**config.mk**
```make
export PLATFORM = asap7
export DESIGN_NAME = ex_mem_skid
export DESIGN_NICKNAME = d
export VERILOG_FILES = /design/src/rtl/cpu_pkg.sv /design/src/rtl/pipe_skid_reg.sv /design/src/rtl/ex_mem_skid.sv
export SDC_FILE = /design/constraint.sdc
export NUM_CORES = 1
export LEC_CHECK = 0
export ABC_AREA = 1
export BUFFER_PORTS_ARGS = -buffer_cell BUFx2_ASAP7_75t_R
export CORE_MARGIN = 1.2
export CORE_UTILIZATION = 49
export CORNER = BC
export DETAILED_ROUTE_END_ITERATION = 12
export PLACE_DENSITY_LB_ADDON = 0.05
export RECOVER_POWER = 50
export SYNTH_ARGS = -nofsm -noshare
export SYNTH_HDL_FRONTEND = slang
export SYNTH_SLANG_ARGS = --single-unit
```
**constraint.sdc**
```tcl
# times in ps, capacitances in fF
create_clock -name clk -period 260 [get_ports clk]
set_clock_uncertainty 20 [all_clocks]
set_input_delay 13 -clock clk [delete_from_list [all_inputs] [get_ports clk]]
set_output_delay 13 -clock clk [all_outputs]
set_load 10 [all_outputs]
```
**src/rtl/cpu_pkg.sv**
```systemverilog
// Types and helpers shared by the execute/memory pipeline boundary.
// The bundle struct documents the default-width payload layout.
package cpu_pkg;

  localparam int CPU_DATA_W   = 32;
  localparam int CPU_REG_ID_W = 3;

  typedef enum logic [1:0] {
    BYTE  = 2'b00,
    WORD  = 2'b01,
    DWORD = 2'b10
  } mem_size_t;

  localparam logic [1:0] MEM_SIZE_ILLEGAL = 2'b11;

  typedef struct packed {
    logic [CPU_DATA_W-1:0]   alu_res1;
    logic [CPU_DATA_W-1:0]   alu_res2;
    logic                    mem_rd_en;
    logic                    mem_wr_en;
    logic [1:0]              mem_rd_size;
    logic [1:0]              mem_wr_size;
    logic [CPU_REG_ID_W-1:0] wb_reg_id;
    logic                    ld_reg;
    logic                    ld_esp;
  } ex_mem_bundle_t;

  typedef enum logic [1:0] {
    SKID_EMPTY = 2'b00,
    SKID_ONE   = 2'b01,
    SKID_FULL  = 2'b10
  } skid_state_t;

  // A size only matters when its access is actually enabled.
  function automatic logic illegal_access(input logic en, input logic [1:0] size);
    return en && (size == MEM_SIZE_ILLEGAL);
  endfunction

endpackage

```
**src/rtl/pipe_skid_reg.sv**
```systemverilog
// Generic two-entry skid register with valid/ready handshake and flush.
// in_ready is registered, so there is no combinational path from out_ready.
module pipe_skid_reg
  import cpu_pkg::*;
#(
  parameter int W = 8
) (
  input  logic         clk,
  input  logic         rst_n,
  input  logic         flush,
  input  logic         in_valid,
  output logic         in_ready,
  input  logic [W-1:0] in_data,
  output logic         out_valid,
  input  logic         out_ready,
  output logic [W-1:0] out_data
);

  skid_state_t  state_q, state_d;
  logic [W-1:0] main_q, main_d;
  logic [W-1:0] skid_q, skid_d;
  logic         out_valid_q, out_valid_d;
  logic         in_ready_q, in_ready_d;
  logic         push, pop;

  assign push = in_valid & in_ready_q;
  assign pop  = out_valid_q & out_ready;

  always_comb begin
    state_d = state_q;
    main_d  = main_q;
    skid_d  = skid_q;
    if (flush) begin
      state_d = SKID_EMPTY;
    end else begin
      case (state_q)
        SKID_EMPTY: begin
          if (push) begin
            main_d  = in_data;
            state_d = SKID_ONE;
          end
        end
        SKID_ONE: begin
          // Simultaneous in/out replaces the head; the skid stays unused.
          if (push && pop) begin
            main_d = in_data;
          end else if (push) begin
            skid_d  = in_data;
            state_d = SKID_FULL;
          end else if (pop) begin
            state_d = SKID_EMPTY;
          end
        end
        SKID_FULL: begin
          if (pop) begin
            main_d  = skid_q;
            state_d = SKID_ONE;
          end
        end
        default: state_d = SKID_EMPTY;
      endcase
    end
    out_valid_d = (state_d != SKID_EMPTY);
    in_ready_d  = (state_d != SKID_FULL);
  end

  always_ff @(posedge clk or negedge rst_n) begin
    if (!rst_n) begin
      state_q     <= SKID_EMPTY;
      main_q      <= '0;
      out_valid_q <= 1'b0;
      in_ready_q  <= 1'b0;
    end else begin
      state_q     <= state_d;
      main_q      <= main_d;
      out_valid_q <= out_valid_d;
      in_ready_q  <= in_ready_d;
    end
  end

  // The skid is never observed while invalid, so it carries no reset.
  always_ff @(posedge clk) begin
    skid_q <= skid_d;
  end

  assign in_ready  = in_ready_q;
  assign out_valid = out_valid_q;
  assign out_data  = main_q;

endmodule

```
**src/rtl/ex_mem_skid.sv**
```systemverilog
// Execute-to-memory pipeline boundary: skid-buffered bundle transfer plus
// a saturating stall counter and a sticky illegal-access-size flag.
module ex_mem_skid
  import cpu_pkg::*;
#(
  parameter int DATA_W      = 32,
  parameter int REG_ID_W    = 3,
  parameter int STALL_CNT_W = 16
) (
  input  logic                   clk,
  input  logic                   rst_n,
  input  logic                   flush,
  input  logic                   in_valid,
  output logic                   in_ready,
  input  logic [DATA_W-1:0]      in_alu_res1,
  input  logic [DATA_W-1:0]      in_alu_res2,
  input  logic                   in_mem_rd_en,
  input  logic                   in_mem_wr_en,
  input  logic [1:0]             in_mem_rd_size,
  input  logic [1:0]             in_mem_wr_size,
  input  logic [REG_ID_W-1:0]    in_wb_reg_id,
  input  logic                   in_ld_reg,
  input  logic                   in_ld_esp,
  output logic                   out_valid,
  input  logic                   out_ready,
  output logic [DATA_W-1:0]      out_alu_res1,
  output logic [DATA_W-1:0]      out_alu_res2,
  output logic                   out_mem_rd_en,
  output logic                   out_mem_wr_en,
  output logic [1:0]             out_mem_rd_size,
  output logic [1:0]             out_mem_wr_size,
  output logic [REG_ID_W-1:0]    out_wb_reg_id,
  output logic                   out_ld_reg,
  output logic                   out_ld_esp,
  output logic [STALL_CNT_W-1:0] stall_cnt,
  output logic                   size_err
);

  localparam int BUNDLE_W = 2 * DATA_W + 2 + 2 + 2 + REG_ID_W + 2;

  logic [BUNDLE_W-1:0]    in_bus, out_bus;
  logic                   push;
  logic                   illegal_in;
  logic [STALL_CNT_W-1:0] stall_cnt_q, stall_cnt_d;
  logic                   size_err_q, size_err_d;

  function automatic logic [STALL_CNT_W-1:0] sat_inc(input logic [STALL_CNT_W-1:0] v);
    return (&v) ? v : v + {{(STALL_CNT_W-1){1'b0}}, 1'b1};
  endfunction

  // Field order is local to this boundary; payload passes through bit-exact.
  assign in_bus = {in_alu_res1, in_alu_res2, in_mem_rd_en, in_mem_wr_en,
                   in_mem_rd_size, in_mem_wr_size, in_wb_reg_id,
                   in_ld_reg, in_ld_esp};

  assign {out_alu_res1, out_alu_res2, out_mem_rd_en, out_mem_wr_en,
          out_mem_rd_size, out_mem_wr_size, out_wb_reg_id,
          out_ld_reg, out_ld_esp} = out_bus;

  pipe_skid_reg #(
    .W (BUNDLE_W)
  ) u_skid (
    .clk       (clk),
    .rst_n     (rst_n),
    .flush     (flush),
    .in_valid  (in_valid),
    .in_ready  (in_ready),
    .in_data   (in_bus),
    .out_valid (out_valid),
    .out_ready (out_ready),
    .out_data  (out_bus)
  );

  assign push       = in_valid & in_ready & ~flush;
  assign illegal_in = illegal_access(in_mem_rd_en, in_mem_rd_size) |
                      illegal_access(in_mem_wr_en, in_mem_wr_size);

  always_comb begin
    stall_cnt_d = stall_cnt_q;
    size_err_d  = size_err_q;
    if (out_valid && !out_ready && !flush) begin
      stall_cnt_d = sat_inc(stall_cnt_q);
    end
    if (push && illegal_in) begin
      size_err_d = 1'b1;
    end
  end

  always_ff @(posedge clk or negedge rst_n) begin
    if (!rst_n) begin
      stall_cnt_q <= '0;
      size_err_q  <= 1'b0;
    end else begin
      stall_cnt_q <= stall_cnt_d;
      size_err_q  <= size_err_d;
    end
  end

  assign stall_cnt = stall_cnt_q;
  assign size_err  = size_err_q;

endmodule

```
**Word-level counts from Yosys, hierarchy flattened**

Index checks and enable logic that the tools add are counted.
W data, S select, Z words.

- Add/subtract/negate cells: 1
- Eq/ne operators: 8
- Muxes and demuxes: 11
- Bitwise gates (word level): 7
- Reductions and logical operators: 15

Operators with widths:

| cell | count |
|---|---|
| $mux W75 | 3 |
| $pmux W75 S3 | 1 |
| $add A16 B1 Y16 const B | 1 |
| $reduce_and A16 Y1 | 1 |
| $mux W2 | 6 |
| $eq A2 B2 Y1 const B | 3 |
| $logic_and A1 B1 Y1 | 6 |
| $pmux W2 S3 | 1 |
| $reduce_and A5 Y1 | 1 |
| $ne A2 B1 Y1 const B | 2 |
| $ne A2 B2 Y1 const B | 2 |
| $reduce_and A4 Y1 | 1 |
| $and A1 B1 Y1 | 3 |
| $not A1 Y1 | 3 |
| $reduce_bool A3 Y1 | 1 |
| $eq A2 B1 Y1 const B | 1 |
| $logic_not A1 Y1 | 2 |
| $logic_not A2 Y1 | 1 |
| $reduce_and A2 Y1 | 1 |
| $reduce_bool A2 Y1 | 1 |
| $or A1 B1 Y1 | 1 |

- Register bits after elaboration: 171
- Input port bits: 80
- Output and inout port bits: 94
- Logic and storage cells: 49

**Logic depth before layout (Yosys ltp)**

Gate-level depths: netlist (run 1).

- Depth after elaboration: 7
- Depth in mapped cells: 10

**Modules after synthesis**

From an unflattened synthesis (run 1), not the netlist that was laid out.

- Cells, all modules: 1052
- Area total of the unflattened synthesis: 132.634 um2

By module, submodules not included:

| module | times used | cells each | area an instance (um2) | seq. area each (um2) |
|---|---|---|---|---|
| pipe_skid_reg | 1 | 920 | 115.269 | 51.817 |
| ex_mem_skid | 1 | 132 | 17.365 | 6.444 |

**Worst setup path after synthesis (run 1)**

No wires, ideal clock.

- Kind: flip-flop to flip-flop
- Start point: register stall_cnt_q[4], in the netlist stall_cnt[4]
- End point: register stall_cnt_q[3], in the netlist stall_cnt[3]
- Library setup time: 14.8 ps
- Arrival: 199.3 ps
- Path slack: 25.9 ps
- Stages on the path, launching flop included: 8
- Clock period less this slack: 234.1 ps
- Cell sequence: DFFASRHQNx1 > INVx1 > NAND2x1 > NOR2x2 > NAND2x1 > NOR2x2 > NOR2x1 > XOR2x2

- Word-level cells in the longest chain between the ends: 3

Ends and longest elaborated chain:

| element | RTL line | source |
|---|---|---|
| start, declared | ex_mem_skid.sv:44 | `logic [STALL_CNT_W-1:0] stall_cnt_q, stall_cnt_d;` |
| start signal, assigned | ex_mem_skid.sv:94 | `stall_cnt_q <= stall_cnt_d;` |
| $reduce_and A16 Y1 | ex_mem_skid.sv:48 | `return (&v) ? v : v + {{(STALL_CNT_W-1){1'b0}}, 1'b1};` |
| $not A1 Y1 (no line) | n/a |  |
| $reduce_and A2 Y1 (no line) | n/a |  |

No other way between the ends.
A chain may end at the register's enable or synchronous reset.

**Final worst setup path (run 1)**

- Start point: register u_skid.out_valid_q, in the netlist u_skid.out_valid
- End point: register u_skid.skid_q[60]

- Word-level cells in the longest chain between the ends: 4

Ends and longest elaborated chain:

| element | RTL line | source |
|---|---|---|
| start, declared | pipe_skid_reg.sv:22 | `logic out_valid_q, out_valid_d;` |
| start signal, assigned | pipe_skid_reg.sv:76 | `out_valid_q <= out_valid_d;` |
| $and A1 B1 Y1 | pipe_skid_reg.sv:27 | `assign pop = out_valid_q & out_ready;` |
| $logic_and A1 B1 Y1 | pipe_skid_reg.sv:45 | `if (push && pop) begin` |
| $not A1 Y1 (no line) | n/a |  |
| $reduce_and A4 Y1 (no line) | n/a |  |
| end signal, assigned | pipe_skid_reg.sv:83 | `skid_q <= skid_d;` |
| end, declared | pipe_skid_reg.sv:21 | `logic [W-1:0] skid_q, skid_d;` |

No other way between the ends.

==> results.yml, run 1 <==
pwr:
  powerDensity_nw_per_um2: 29500
  p_leak_nw: 96.0
  vdd_drop_max_mv: 9.28
global_route:
  track_usage: 0.0908
  grt_pass1_vias: 8646
  grt.overflow.total: 0
  grt_pass1_wl_um: 3940
  grt_start_max_net_pins: 61
cts:
  cts.sink_count: 171
  cts.clk_slew.worst_paths_ps: 14
  cts_buffer_depth: 2
  cts_resized: 0
  clockRootBuffer: "BUFx4"
  cts_htree_levels: 4
  cts_tree: "built"
  cts_buffers: 17
  clock_latency_ps: 64
worst_setup_path:
  arrival_ps: 281
  r2r_cells: 10
  cpPeakStageDelay_ps: 45
  worstPathCellList: "INVx2 > NAND2x1 > BUFx2 > NAND2x1 > INVx1 > NAND2x2 > BUFx6f > NAND2x1 > OA21x2 > BUFx2"
  crit_type: "reg -> reg"
  r2r-start: "u_skid.out_valid$_DFF_PN0_"
  rrSetupSlack_ps: 15
  end_kind: "register"
  crit_fanout: 60
  crit_slowest_cell: "DFFASRHQNx1"
  timing.rr.end: "u_skid.skid_q[60]$_DFFE_PP_"
  cp.required_ps: 296
  start_kind: "register"
  cp_common_cell: "NAND2x1"
flow_run:
  drv_cap: 0
placement:
  post-place-ws_ps: 33.1
  dp_hpwl_um: 1570
  gp_congestion: 0.532
  port_buffers: 173
min_path:
  min_path_cells: 8
  min_to: "u_skid.out_data[66]$_DFFE_PN0P_"
  min_path_type: "in -> reg"
  holdCritStartpoint: "in_alu_res1[23]"
floorplanning:
  die_y_um: 18.1
  rows: 57
  io_pins: 174
  die_w_um: 18.1
  core_um2: 241
  design.die.area_um2: 328
  start_util: 0.502
sta:
  finalSetupViolations: 0
  setup_tns_ps: 0
  fin_crit_sh: 0.941
  fin_ws_ps: 15.3
  fmax_mhz: 4090
  fin_hold_ws_ps: 1.38
  slew_headroom: 0.682
  period_minus_slack_ps: 245
  slew_viol_final: 0
  rsz0062_at_grt: "no"
  tightestPinTransition_ps: 102
  hold_violations: 0
detailed_routing:
  num_vias: 9747
  via_per_inst: 5.83
  dr.pass1.iters: 4
  wl_m3_um: 1290
  routed.top_layer: "M5"
  wire_per_inst_um: 1.57
  drt-initial-drc-count: 188
  ant_nets: 0
  totalWireLength_um: 2620
  drc_errors: 0
  wl_m2_um: 985
  m4WireLength_um: 246
yosys:
  ys_seq_area_frac: 0.482
  synth.ff_latch_count: 171
  ys_types: 27
  synthCells: 871
  synth_warnings: 1
  syn_area_um2: 121
  avgSynthCellArea_um2: 0.139
outcome:
  status: "finished clean"
cells_and_area:
  syn2layout_area_growth_pct: 45.5
  drive_gt1_frac: 0.485
  nNetsFinal: 1625
  diodes: 0
-- how the worst max path moves through the flow --
stage,from,endpoint,slack [ps],cells after the start
2_1_floorplan,stall_cnt[4]$_DFFE_PN0P_,stall_cnt[3]$_DFFE_PN0P_,26,7
3_3_place_gp,u_skid.state_q[1]$_DFF_PN0_,u_skid.out_data[55]$_DFFE_PN0P_,34,6
3_5_place_dp,stall_cnt[1]$_DFFE_PN0P_,stall_cnt[3]$_DFFE_PN0P_,33,7
4_1_cts,stall_cnt[1]$_DFFE_PN0P_,stall_cnt[3]$_DFFE_PN0P_,28,7
5_1_grt,u_skid.out_valid$_DFF_PN0_,u_skid.skid_q[64]$_DFFE_PP_,5,10
6_report,u_skid.out_valid$_DFF_PN0_,u_skid.skid_q[60]$_DFFE_PP_,15,10
-- critical path, delay by kind of cell (launching register included) --
family,cells,cell delay (ps)
AO/OA/AOI/OAI,1,19
AND/OR/NAND/NOR,4,51
buffers and inverters,5,77
flip-flops,1,45
-- sequential cells by signal (all words and copies together), names as in the netlist --
signal            flops
stall_cnt            16
u_skid.out_data      75
size_err              1
u_skid.in_ready       1
u_skid.skid_q        75
u_skid.out_valid      1
u_skid.state_q        2
-- metal layers --
layer / up-vias / track usage
M5: 0 / 0.0271
M6: 0 / 0
M1: 3976 / -
M4: 102 / 0.0364
M7: - / 0
M2: 5199 / 0.201
M3: 470 / 0.181
-- stage by stage --
step	cell area, um^2	total power, W	std cells	utilization
4_1_cts	164	0.00513	1508	0.682
6_report	176	0.00519	1672	0.730
2_1_floorplan	125	0.00357	966	-
5_1_grt	176	0.00534	1672	0.730
3_3_place_gp	140	0.00391	1224	0.579
3_5_place_dp	140	0.00391	1224	0.579
-- cell usage after synthesis --
cell type    number  area (um^2)
DFFHQNx1         75         21.9
NAND2x2          10         1.46
INVx1           100         4.37
BUFx6f            1        0.146
INVx2             2        0.117
TIEHIx1           1       0.0437
BUFx4f            8        0.933
AND2x4            1        0.146
OR4x1             1        0.102
NAND2x1         166         14.5
NAND3x1           5        0.802
OAI21x1          85         9.91
DFFASRHQNx1      96         36.4
NOR2x2            2        0.292
AND2x2            5        0.437
BUFx2            29         2.11
OA21x2           77         7.86
OR5x1             1        0.117
OR2x2             2        0.175
BUFx3            11        0.962
BUFx12f           2        0.525
MAJx2             1        0.131
AO21x1           76         6.65
NOR2x1           98         8.57
XOR2x2           10         1.60
AND3x1            5        0.437
NAND3x2           1        0.292
-- what timing repair did --
| item | 4_1_cts | 5_1_grt |
|---|---|---|
| setup buffers | 0 | 0 |
| endpoints found under the hold margin | 256 | 146 |
| hold buffers | 252 | 164 |
-- cell type report --
type,count,area (um^2)
multi-input combinational,546,53.6
tie,96,4.20
inverter,102,4.49
clock inverter,11,2.00
timing repair buffer,611,45.8
clock buffer,21,4.39
fill,1228,65.0
tap,114,3.32
sequential,171,58.3
-- placed cells by master (no fill, tap or decap) --
| cell | n |
|---|---|
| AO21x1 | 76 |
| XOR2x2 | 10 |
| BUFx4 | 1 |
| CKINVDCx5p33 | 3 |
| TIEHIx1 | 96 |
| NAND2x1 | 165 |
| INVx5 | 4 |
| BUFx6f | 16 |
| OR5x1 | 1 |
| MAJx2 | 1 |
| CKINVDCx6p67 | 1 |
| BUFx2 | 594 |
| NAND3x2 | 1 |
| INVx4 | 1 |
| OR2x2 | 1 |
| AND3x1 | 5 |
| DFFASRHQNx1 | 96 |
| BUFx3 | 3 |
| OAI21x1 | 85 |
| AND2x2 | 6 |
| OR4x1 | 1 |
| DFFHQNx1 | 75 |
| INVx3 | 1 |
| NAND2x2 | 11 |
| BUFx24 | 2 |
| INVx6 | 1 |
| INVx2 | 2 |
| INVx1 | 100 |
| NOR2x1 | 97 |
| BUFx10 | 16 |
| OR2x4 | 1 |
| NAND3x1 | 5 |
| NOR2x2 | 3 |
| OA21x2 | 77 |
-- kinds of logic (layout without fill, tap and decap cells) --
logic type	count (synthesis)	count (layout)	synth area share
compound gates	238	238	0.202
xor+xnor	10	10	0.0133
fa+ha+maj	1	1	0.00108
buf+inv	153	745	0.0758
flops	171	171	0.482
other cells	1	96	0.000362
simple gates	297	297	0.226
-- where the power goes --
group	internal [W]	total, W	leakage (nW)	switching (W)
registers	0.00162	0.00184	21.7	0.000224
logic	0.00101	0.00241	69.2	0.00140
clock network	0.000509	0.000937	5.14	0.000428
Note: power is estimated with default switching activity, not from simulation.
==> run 2: changes to the inputs <==
Settings changed: GPL_TIMING_DRIVEN from default to 0.
==> results.yml, run 2 (synthesized netlist as in run 1, its figures left out) <==
outcome:
  status: "finished clean"
placement:
  dp_cells: 1255
  post-place-ws_ps: 29.7
  port_buffers: 173
  dp_hpwl_um: 1800
  gp_congestion: 0.527
pwr:
  seqPwrFrac: 0.358
  p_switching_w: 0.00208
  p_int_w: 0.00308
  powerDensity_nw_per_um2: 29000
  vdd_drop_max_mv: 13.6
  clock_power_share: 0.172
  comb_power_share: 0.471
  swShare: 0.403
  p_leak_nw: 97.3
detailed_routing:
  totalWireLength_um: 2870
  ant_nets: 0
  drc_errors: 0
  wire_per_inst_um: 1.69
  m4WireLength_um: 255
  wl_m3_um: 1460
  dr.pass1.iters: 3
  drt-initial-drc-count: 129
  via_per_inst: 5.85
  num_vias: 9953
  wl_m2_um: 1070
sta:
  fin_crit_sh: 0.961
  fin_ws_ps: 10.2
  slew_headroom: 0.579
  hold_violations: 0
  finalSetupViolations: 0
  period_minus_slack_ps: 250
  fmax_mhz: 4000
  slew_viol_final: 0
  tightestPinTransition_ps: 135
  setup_tns_ps: 0
  rsz0062_at_grt: "no"
cells_and_area:
  most-common-layout-cells: "BUFx2, NAND2x1, INVx1"
  layout_commonest_cell: "BUFx2"
  syn2layout_area_growth_pct: 47.0
  diodes: 0
  nNetsFinal: 1655
  fin_util: 0.738
  drive_gt1_frac: 0.493
  stdcell_count: 1702
cts:
  cts.sink_count: 171
  cts_buffers: 17
  cts_buffer_depth: 2
  cts_htree_levels: 4
  clock_latency_ps: 64
  cts.clk_slew.worst_paths_ps: 15
  cts_tree: "built"
  cts_setup_buffers: 0
  clockRootBuffer: "BUFx4"
global_route:
  grt.overflow.total: 0
  grt_pass1_vias: 9069
  grt_pass1_wl_um: 4330
  grt_start_max_net_pins: 38
  track_usage: 0.101
worst_setup_path:
  crit_type: "reg -> reg"
  start_kind: "register"
  end_kind: "register"
  crit_path_end: "u_skid.skid_q[11]$_DFFE_PP_"
  rrSetupSlack_ps: 10
  timing.rr.end: "u_skid.skid_q[11]$_DFFE_PP_"
  r2r_cells: 10
  cp.required_ps: 294
  arrival_ps: 283
  crit_fanout: 10
  r2r-start: "u_skid.in_ready$_DFF_PN0_"
  crit_path_start: "u_skid.in_ready$_DFF_PN0_"
floorplanning:
  rows: 57
  die_w_um: 18.1
  start_util: 0.502
  die_y_um: 18.1
  core_um2: 241
  design.die.area_um2: 328
  io_pins: 174
flow_run:
  drv_cap: 0
min_path:
  min_path_type: "in -> reg"
==> run 2: cell count changes in the layout (fill, tap and decap cells not counted), sizes merged <==
cell,previous run,this run
CKINVDC,4,6
BUF,632,660
==> run 2: worst min path at each step <==
stage                                           endpoint  slack [ps]            start  depth (start not counted)
after global routing      u_skid.out_data[1]$_DFFE_PN0P_         0.1        in_ld_reg                          8
after global placement       u_skid.skid_q[51]$_DFFE_PP_          12   in_alu_res1[8]                          2
after CTS                           size_err$_DFFE_PN0P_         -42         in_valid                          4
after detailed placement     u_skid.skid_q[61]$_DFFE_PP_          12  in_alu_res1[18]                          2
after floorplan                     size_err$_DFFE_PN0P_         -24            rst_n                          0
final                     u_skid.out_data[2]$_DFFE_PN0P_         0.8  in_wb_reg_id[0]                          8
==> run 2: final cells by class <==
class,instances,area [um^2]
clock buffer,19,3.67
inverter,102,4.48
tap,114,3.32
multi-input combinational,546,53.5
sequential,171,58.3
timing repair buffer,590,43.0
buffer,51,4.68
fill,1228,63.1
tie,96,4.20
clock inverter,13,2.76
==> run 2: repair_timing <==
item	4_1_cts	5_1_grt
gates resized for setup	0	0
hold endpoints to repair	255	140
hold buffers	259	156
==> run 2: worst max-delay path, cell delays in order, from the launching register on <==
cell and delay [ps]:
DFFASRHQNx1 39, INVx1 13, AND2x4 16, BUFx2 15, AND3x1 23, NAND2x1 18
BUFx3 26, BUFx3 26, NAND2x1 12, OA21x2 17, BUFx2 13
==> run 2: metrics by stage <==
step / cell area [um^2] / hold WS [ps] / total power (W)
4_1_cts: 167 / -41.8 / 0.00511
6_report: 178 / 0.759 / 0.00516
3_3_place_gp: 141 / 11.9 / 0.00392
3_5_place_dp: 142 / 11.9 / 0.00394
5_1_grt: 178 / 0.143 / 0.00531
2_1_floorplan: 125 / -23.9 / 0.00357
==> run 2: routing by layer <==
metal	part of all wire	GRT usage
M7	0	0
M6	0	0
M5	0.030	0.0228
M4	0.089	0.0327
M3	0.51	0.207
M2	0.37	0.230
==> run 2: power by group through the flow <==
stage	combinational (W)	sequential, W	clock (W)
floorplan	0.00172	0.00185	0
global placement	0.00205	0.00187	0
detailed placement	0.00206	0.00187	0
CTS	0.00237	0.00184	0.000894
global route	0.00252	0.00187	0.000923
finish	0.00243	0.00184	0.000887
==> run 3: changes to the inputs <==
Settings changed: CORE_MARGIN 1.2 to default.
==> results.yml, run 3 (synthesized netlist as in run 1, its figures left out) <==
worst_setup_path:
  crit_type: "reg -> reg"
  rrSetupSlack_ps: 13
  timing.rr.end: "u_skid.skid_q[59]$_DFFE_PP_"
  crit_path_start: "u_skid.in_ready$_DFF_PN0_"
  cp.required_ps: 295
  start_kind: "register"
  r2r_cells: 10
  end_kind: "register"
  r2r-start: "u_skid.in_ready$_DFF_PN0_"
  crit_fanout: 10
  arrival_ps: 282
outcome:
  status: "finished clean"
global_route:
  grt_start_max_net_pins: 40
  grt.overflow.total: 0
  grt_pass1_wl_um: 4240
  track_usage: 0.102
  grt_pass1_vias: 9064
cts:
  cts_buffers: 17
  cts_htree_levels: 4
  clock_latency_ps: 64
  cts_resized: 0
  cts_buffer_depth: 2
  clockRootBuffer: "BUFx4"
  cts.sink_count: 171
  cts_tree: "built"
  cts.clk_slew.worst_paths_ps: 17
sta:
  finalSetupViolations: 0
  slew_viol_final: 0
  slew_headroom: 0.536
  hold_violations: 0
  rsz0062_at_grt: "no"
  fin_crit_sh: 0.951
  setup_tns_ps: 0
  fmax_mhz: 4050
  period_minus_slack_ps: 247
  tightestPinTransition_ps: 149
min_path:
  min_to: "u_skid.out_data[73]$_DFFE_PN0P_"
  min_path_cells: 8
  holdCritStartpoint: "in_alu_res1[30]"
  min_path_type: "in -> reg"
pwr:
  powerDensity_nw_per_um2: 29000
  p_total_w: 0.00512
  p_leak_nw: 96.9
  vdd_drop_max_mv: 11.1
detailed_routing:
  drt-initial-drc-count: 83
  wl_m2_um: 1090
  drc_errors: 0
  wire_per_inst_um: 1.67
  via_per_inst: 5.94
  wl_m3_um: 1460
  ant_nets: 0
  dr.pass1.iters: 4
  num_vias: 10100
  totalWireLength_um: 2840
  m4WireLength_um: 202
cells_and_area:
  regArea_um2: 58.3
  layout_commonest_cell: "BUFx2"
  syn2layout_area_growth_pct: 46.2
  nNetsFinal: 1653
  drive_gt1_frac: 0.492
  fillers: 1260
  stdcell_area_um2: 177
  diodes: 0
  multi_input_area_um2: 53.5
  most-common-layout-cells: "BUFx2, NAND2x1, INVx1"
floorplanning:
  die_w_um: 17.7
  design.die.area_um2: 314
  die_y_um: 17.7
  core_um2: 241
  start_util: 0.502
  io_pins: 174
  rows: 57
placement:
  dp_hpwl_um: 1760
  gp_congestion: 0.540
  port_buffers: 173
  post_dp_cell_area_um2: 142
flow_run:
  drv_cap: 0
## run 3: cell types whose count changed in the layout (fill, tap and decap cells not counted)
cell / previous run / this run
INVx5: 1 / 0
INVx4: 2 / 0
CKINVDCx6p67: 2 / 1
BUFx12: 1 / 0
BUFx2: 620 / 618
INVx6: 3 / 4
BUFx4f: 8 / 9
CKINVDCx5p33: 4 / 2
INVx3: 0 / 5
## run 3: repair_timing
action                                 4_1_cts  5_1_grt
setup buffers                                0        0
endpoints found under the hold margin      215      140
hold buffers                               259      154
## run 3: area by class of cell
type	count	share of cell area
flip-flops and latches	171	0.329
repair buffers	588	0.242
multi-input cells	546	0.303
well taps	114	0.0188
plain buffers	51	0.0265
clock buffers	19	0.0201
tie cells	96	0.0237
clock inverters	13	0.0111
inverters	102	0.0253
## run 3: report_power, final
| part | total (W) | internal, W | switching, W | leakage [nW] |
|---|---|---|---|---|
| Combinational | 0.00243 | 0.00102 | 0.00141 | 70.8 |
| Sequential | 0.00185 | 0.00162 | 0.000229 | 21.7 |
| Clock | 0.000849 | 0.000416 | 0.000433 | 4.41 |
## run 3: worst max-delay path by stage
stage	to	slack, ps	depth (start not counted)
CTS	u_skid.skid_q[13]$_DFFE_PP_	26	9
finish	u_skid.skid_q[59]$_DFFE_PP_	13	10
floorplan	stall_cnt[3]$_DFFE_PN0P_	26	7
detailed placement	stall_cnt[3]$_DFFE_PN0P_	32	7
global placement	stall_cnt[3]$_DFFE_PN0P_	31	7
global route	u_skid.skid_q[59]$_DFFE_PP_	4	10
## run 3: critical path, stage by stage, from the launching register on
cell and delay [ps]:
DFFASRHQNx1 39, INVx1 13, AND2x4 15, BUFx2 15, AND3x1 23, NAND2x1 17
BUFx3 25, BUFx3 27, NAND2x1 11, OA21x2 17, BUFx2 13
## run 3: stage by stage
step	hold slack, ps	cells	setup WS (ps)	utilization
global placement	11.8	1253	31.0	0.585
global route	0.460	1700	3.85	0.734
detailed placement	10.3	1255	32.4	0.588
floorplan	-23.9	966	25.9	-
CTS	-42.8	1546	26.1	0.689
finish	1.53	1700	12.8	0.734
## run 3: routing by layer
metal / global-route usage / vias to the layer above / part of all wire
M1: - / 4032 / -
M2: 0.232 / 5458 / 0.38
M3: 0.210 / 501 / 0.51
M4: 0.0272 / 115 / 0.071
M5: 0.0298 / 0 / 0.032
M6: 0 / 0 / 0
M7: 0 / - / 0
